## src/rtl/finite_bcd.sv

```systemverilog
// Sequential binary-to-BCD splitter: reduces a 7-bit counter value modulo 100 and
// extracts tens/ones digits by repeated subtract-by-ten, one step per clock.

package finite_bcd_pkg;

    localparam int unsigned VAL_W = 7;
    localparam int unsigned DIG_W = 4;
    localparam int unsigned IN_W  = VAL_W + 1;
    localparam int unsigned OUT_W = 3 + 2 * DIG_W;

    typedef struct packed {
        logic             start;
        logic [VAL_W-1:0] value;
    } bcd_in_t;

    typedef struct packed {
        logic             busy;
        logic             done;
        logic             ovf;
        logic [DIG_W-1:0] tens;
        logic [DIG_W-1:0] ones;
    } bcd_out_t;

endpackage

module finite_bcd
    import finite_bcd_pkg::*;
(
    input  logic             clk,
    input  logic             rst,
    input  logic [IN_W-1:0]  __in0,
    output logic [OUT_W-1:0] __out0
);

    localparam logic [VAL_W-1:0] TEN     = VAL_W'(10);
    localparam logic [VAL_W-1:0] HUNDRED = VAL_W'(100);

    typedef enum logic [1:0] {
        IDLE = 2'd0,
        SUB  = 2'd1,
        DONE = 2'd2
    } state_t;

    state_t           state_q, state_d;
    logic [VAL_W-1:0] rem_q,   rem_d;
    logic [DIG_W-1:0] tcnt_q,  tcnt_d;
    logic             ovf_r_q, ovf_r_d;
    logic [DIG_W-1:0] tens_q,  tens_d;
    logic [DIG_W-1:0] ones_q,  ones_d;
    logic             ovf_q,   ovf_d;
    logic             busy_q,  busy_d;
    logic             done_q,  done_d;

    bcd_in_t  in_w;
    bcd_out_t out_w;
    logic     in_big;

    assign in_w   = bcd_in_t'(__in0);
    assign in_big = (in_w.value >= HUNDRED);

    // Next-state, datapath and output-register decode
    always_comb begin
        state_d = state_q;
        rem_d   = rem_q;
        tcnt_d  = tcnt_q;
        ovf_r_d = ovf_r_q;
        tens_d  = tens_q;
        ones_d  = ones_q;
        ovf_d   = ovf_q;

        unique case (state_q)
            IDLE, DONE: begin
                if (in_w.start) begin
                    // Pre-reduce 100..127 so the loop runs at most nine times
                    rem_d   = in_big ? (in_w.value - HUNDRED) : in_w.value;
                    ovf_r_d = in_big;
                    tcnt_d  = '0;
                    state_d = SUB;
                end else begin
                    state_d = IDLE;
                end
            end
            SUB: begin
                if (rem_q >= TEN) begin
                    rem_d  = rem_q - TEN;
                    tcnt_d = tcnt_q + DIG_W'(1);
                end else begin
                    tens_d  = tcnt_q;
                    ones_d  = rem_q[DIG_W-1:0];
                    ovf_d   = ovf_r_q;
                    state_d = DONE;
                end
            end
            default: begin
                state_d = IDLE;
            end
        endcase

        busy_d = (state_d == SUB);
        done_d = (state_d == DONE);
    end

    // State and output registers, synchronous active-low reset
    always_ff @(posedge clk) begin
        if (!rst) begin
            state_q <= IDLE;
            rem_q   <= '0;
            tcnt_q  <= '0;
            ovf_r_q <= 1'b0;
            tens_q  <= '0;
            ones_q  <= '0;
            ovf_q   <= 1'b0;
            busy_q  <= 1'b0;
            done_q  <= 1'b0;
        end else begin
            state_q <= state_d;
            rem_q   <= rem_d;
            tcnt_q  <= tcnt_d;
            ovf_r_q <= ovf_r_d;
            tens_q  <= tens_d;
            ones_q  <= ones_d;
            ovf_q   <= ovf_d;
            busy_q  <= busy_d;
            done_q  <= done_d;
        end
    end

    assign out_w.busy = busy_q;
    assign out_w.done = done_q;
    assign out_w.ovf  = ovf_q;
    assign out_w.tens = tens_q;
    assign out_w.ones = ones_q;
    assign __out0     = OUT_W'(out_w);

endmodule
```

## config.mk

```make
export PLATFORM = asap7
export DESIGN_NAME = finite_bcd
export DESIGN_NICKNAME = d
export VERILOG_FILES = /design/src/rtl/finite_bcd.sv
export SDC_FILE = /design/constraint.sdc
export NUM_CORES = 1
export LEC_CHECK = 0
export ABC_CLOCK_PERIOD_IN_PS = 230
export BUFFER_PORTS_ARGS = -buffer_cell BUFx2_ASAP7_75t_R
export CORE_UTILIZATION = 55
export CORNER = BC
export CTS_CLUSTER_SIZE = 28
export DETAILED_ROUTE_END_ITERATION = 8
export GPL_TIMING_DRIVEN = 0
export PLACE_DENSITY = 0.86
export SLEW_MARGIN = 0
export SYNTH_ARGS = -nofsm -noshare
export SYNTH_HDL_FRONTEND = slang
export SYNTH_SLANG_ARGS = --single-unit
export TNS_END_PERCENT = 100
```

## constraint.sdc

```tcl
# times in ps, capacitances in fF
create_clock -name clk -period 230 [get_ports clk]
set_input_delay 0 -clock clk [delete_from_list [all_inputs] [get_ports clk]]
set_output_delay 0 -clock clk [all_outputs]
set_load 0.5 [all_outputs]
```

==> impl_metrics.ini <==
[final_layout]
num_antenna_cells = 0
final_cell_mix = BUFx2 (36), INVx1 (24), DFFHQNx1 (23), NAND2x1 (17), OA211x2 (13)
fillCellCount = 188
mostFrequentLayoutCell = BUFx2
area_growth_pct = 18.7
drive_gt1_share_pct = 41.7
finalNetCount = 191
final_util_pct = 67.8

[worst_setup_path]
cp.buffers_inverters = 1
end_kind = register
critPathArrivalTime_ps = 209
critPathRequiredTime_ps = 260
slowest_stage = DFFHQNx1
crit_chain = AOI21x1 > OR4x1 > BUFx6f > NAND2x1 > AO221x2
crit_family = flip-flops
cpPeakStageDelay_ps = 57
worstSetupPathType = register to register
crit_fanout = 10
start_kind = register

[cts]
clk_pin_slew_ps = 29
cts-resized-gates = 0
cts-buffers-inserted = 3
clock_path_buffers = 2
cts_setup_buffers = 0
clkSinkCount = 23
htreeDepth = 1
clockRootBuffer = BUFx2
clkLatencyLatePin_ps = 36
cts_tree = done

[route]
ant_nets = 0
wl_m2_um = 123
via_per_inst = 6.30
wl_per_cell_um = 1.51
vias = 1399
drt_wl_total_um = 335
dr_wl_m4_um = 31
drc_errors = 0
dr.pass1.iters = 3
wl_m3_um = 169
drtIter0Drc = 48

[sta]
slew_viol_final = 0
fin_crit_sh_pct = 77.4
skew_ps = 2.77
fin_hold_ws_ps = -0.379
fmax_mhz = 5610
rsz0062_at_grt = no
fin_crit_ps = 178
finalSetupTns_ps = 0
setup_viol = 0
hold_violations = 1
slew_headroom_pct = 82.5
tightest_slew_ps = 56.1

[power_and_ir_drop]
ir_drop_uv = 9620
powerDensity_nw_per_um2 = 18000
power.leakage_nw = 13.6

[place]
gp_congestion = 0.485
io_buffers = 19
hpwl_um = 253

[floorplanning]
pin_count = 21
die_h_um = 7.83
die-area_um2 = 61.3
core-area_um2 = 32.8
die_w_um = 7.83
start_util_pct = 57.1
rows = 21

[logic_synthesis]
synth.distinct_cells = 29
ys_seq_area_share_pct = 35.9
synth-seq-cells = 23
netlist_area_um2 = 18.7
synthCells = 151
synth-adder-area-share_pct = 0
ys_warn_count = 1
synth_simple_gate_area_share_pct = 22.2
synth-xor-area-share_pct = 1.71
synth_compound_area_share_pct = 27.5
synth_nets = 161
synth_comb_area_leader = compound AO/OA/AOI/OAI gates
synth.avg_cell_area_um2 = 0.124

[grt]
gr-total-overflow = 0
grt_usage_pct = 7.35
grt_pass1_vias = 1297
grt_first_pass_wirelength_um = 573
grt_max_degree = 14

[flow_run]
max-cap-violations = 0

[run_status]
outcome = complete, but fails checks
violations = negative hold slack

[hold_path]
hold_class = input port to register
cell type report:
type / count / area (um^2) / share of cell area [%]
Buffer: 12 / 1.11 / 4.99
Clock buffer: 4 / 0.452 / 2.04
Inverter: 26 / 1.27 / 5.71
Multi-Input combinational cell: 90 / 9.62 / 43.3
Sequential cell: 23 / 6.71 / 30.2
Tap cell: 42 / 1.22 / 5.52
Timing Repair Buffer: 25 / 1.82 / 8.21
timing repair:
action,4_1_cts,5_1_grt
endpoints found under the hold margin,6,0
hold buffers,6,0
setup endpoints to repair,0,0
metrics by stage:
step | hold WS [ps] | total power, mW | cell area [um^2] | instances | setup WS, ps
after CTS | 0.153 | 0.400 | 22.2 | 222 | 52.8
after global placement | 22.5 | 0.307 | 21.3 | 212 | 51.1
final | -0.379 | 0.399 | 22.2 | 222 | 51.9
after floorplan | 11.1 | 0.285 | 18.7 | 151 | 60.1
after detailed placement | 22.8 | 0.308 | 21.3 | 212 | 50.7
after global routing | 0.712 | 0.409 | 22.2 | 222 | 46.6
synthesized netlist by cell type (all sizes together):
library cell | n | area [um^2]
DFFHQN | 23 | 6.71
AO21 | 5 | 0.437
OAI21 | 2 | 0.233
AO32 | 9 | 1.05
AND4 | 1 | 0.102
AO221 | 2 | 0.321
AND3 | 7 | 0.612
BUF | 12 | 1.11
AO22 | 1 | 0.131
NAND3 | 1 | 0.160
NAND2 | 17 | 1.49
NOR2 | 4 | 0.350
XNOR2 | 2 | 0.321
AO211 | 1 | 0.233
NOR3 | 1 | 0.160
AOI221 | 1 | 0.204
AND2 | 6 | 0.525
AOI22 | 2 | 0.292
OR3 | 6 | 0.554
OA21 | 6 | 0.612
AOI21 | 1 | 0.117
INV | 26 | 1.27
OR4 | 2 | 0.204
OA211 | 13 | 1.52
worst min-delay path: stages:
cell,delay (ps)
BUFx2,11
AND2x2,18
OAI21x1,7
AO32x1,13
power breakdown:
part / leakage, nW / internal (mW) / switching (mW) / total [mW]
Clock: 0.359 / 0.0474 / 0.0467 / 0.0940
Combinational: 9.48 / 0.0621 / 0.0550 / 0.117
Sequential: 3.75 / 0.174 / 0.0146 / 0.188
registers in the layout, indices dropped and copies added (netlist names):
| name | flops |
|---|---|
| rem_q | 7 |
| ones_q | 4 |
| tcnt_q | 4 |
| tens_q | 4 |
| busy_q | 1 |
| done_q | 1 |
| ovf_q | 1 |
| ovf_r_q | 1 |
path summary, 6_finish.rpt:
path	slack [ps]	cells after the start	start	end
max	52	5	rem_q[1]$_SDFFE_PN0P_	rem_q[6]$_SDFFE_PN0P_
min	-0.4	4	__in0[7]	tcnt_q[2]$_SDFFE_PN0P_
max reg2reg	52	5	rem_q[1]$_SDFFE_PN0P_	rem_q[6]$_SDFFE_PN0P_
min reg2reg	48	1	rem_q[3]$_SDFFE_PN0P_	rem_q[3]$_SDFFE_PN0P_
routing by layer:
layer / vias up / GRT usage, % / part of all wire [%]
M4: 15 / 2.29 / 9.3
M6: 0 / 0 / 0
M5: 0 / 2.23 / 3.0
M3: 80 / 15.7 / 50
M7: - / 0 / 0
M1: 577 / - / -
M2: 727 / 15.5 / 37
kinds of logic (layout without fill, tap and decap cells):
kind of cell    count (synthesis)  after routing
simple gates                   45             45
compound gates                 43             43
buf+inv                        38             67
flops                          23             23
xor+xnor                        2              2
(Power assumes the default switching activity.)
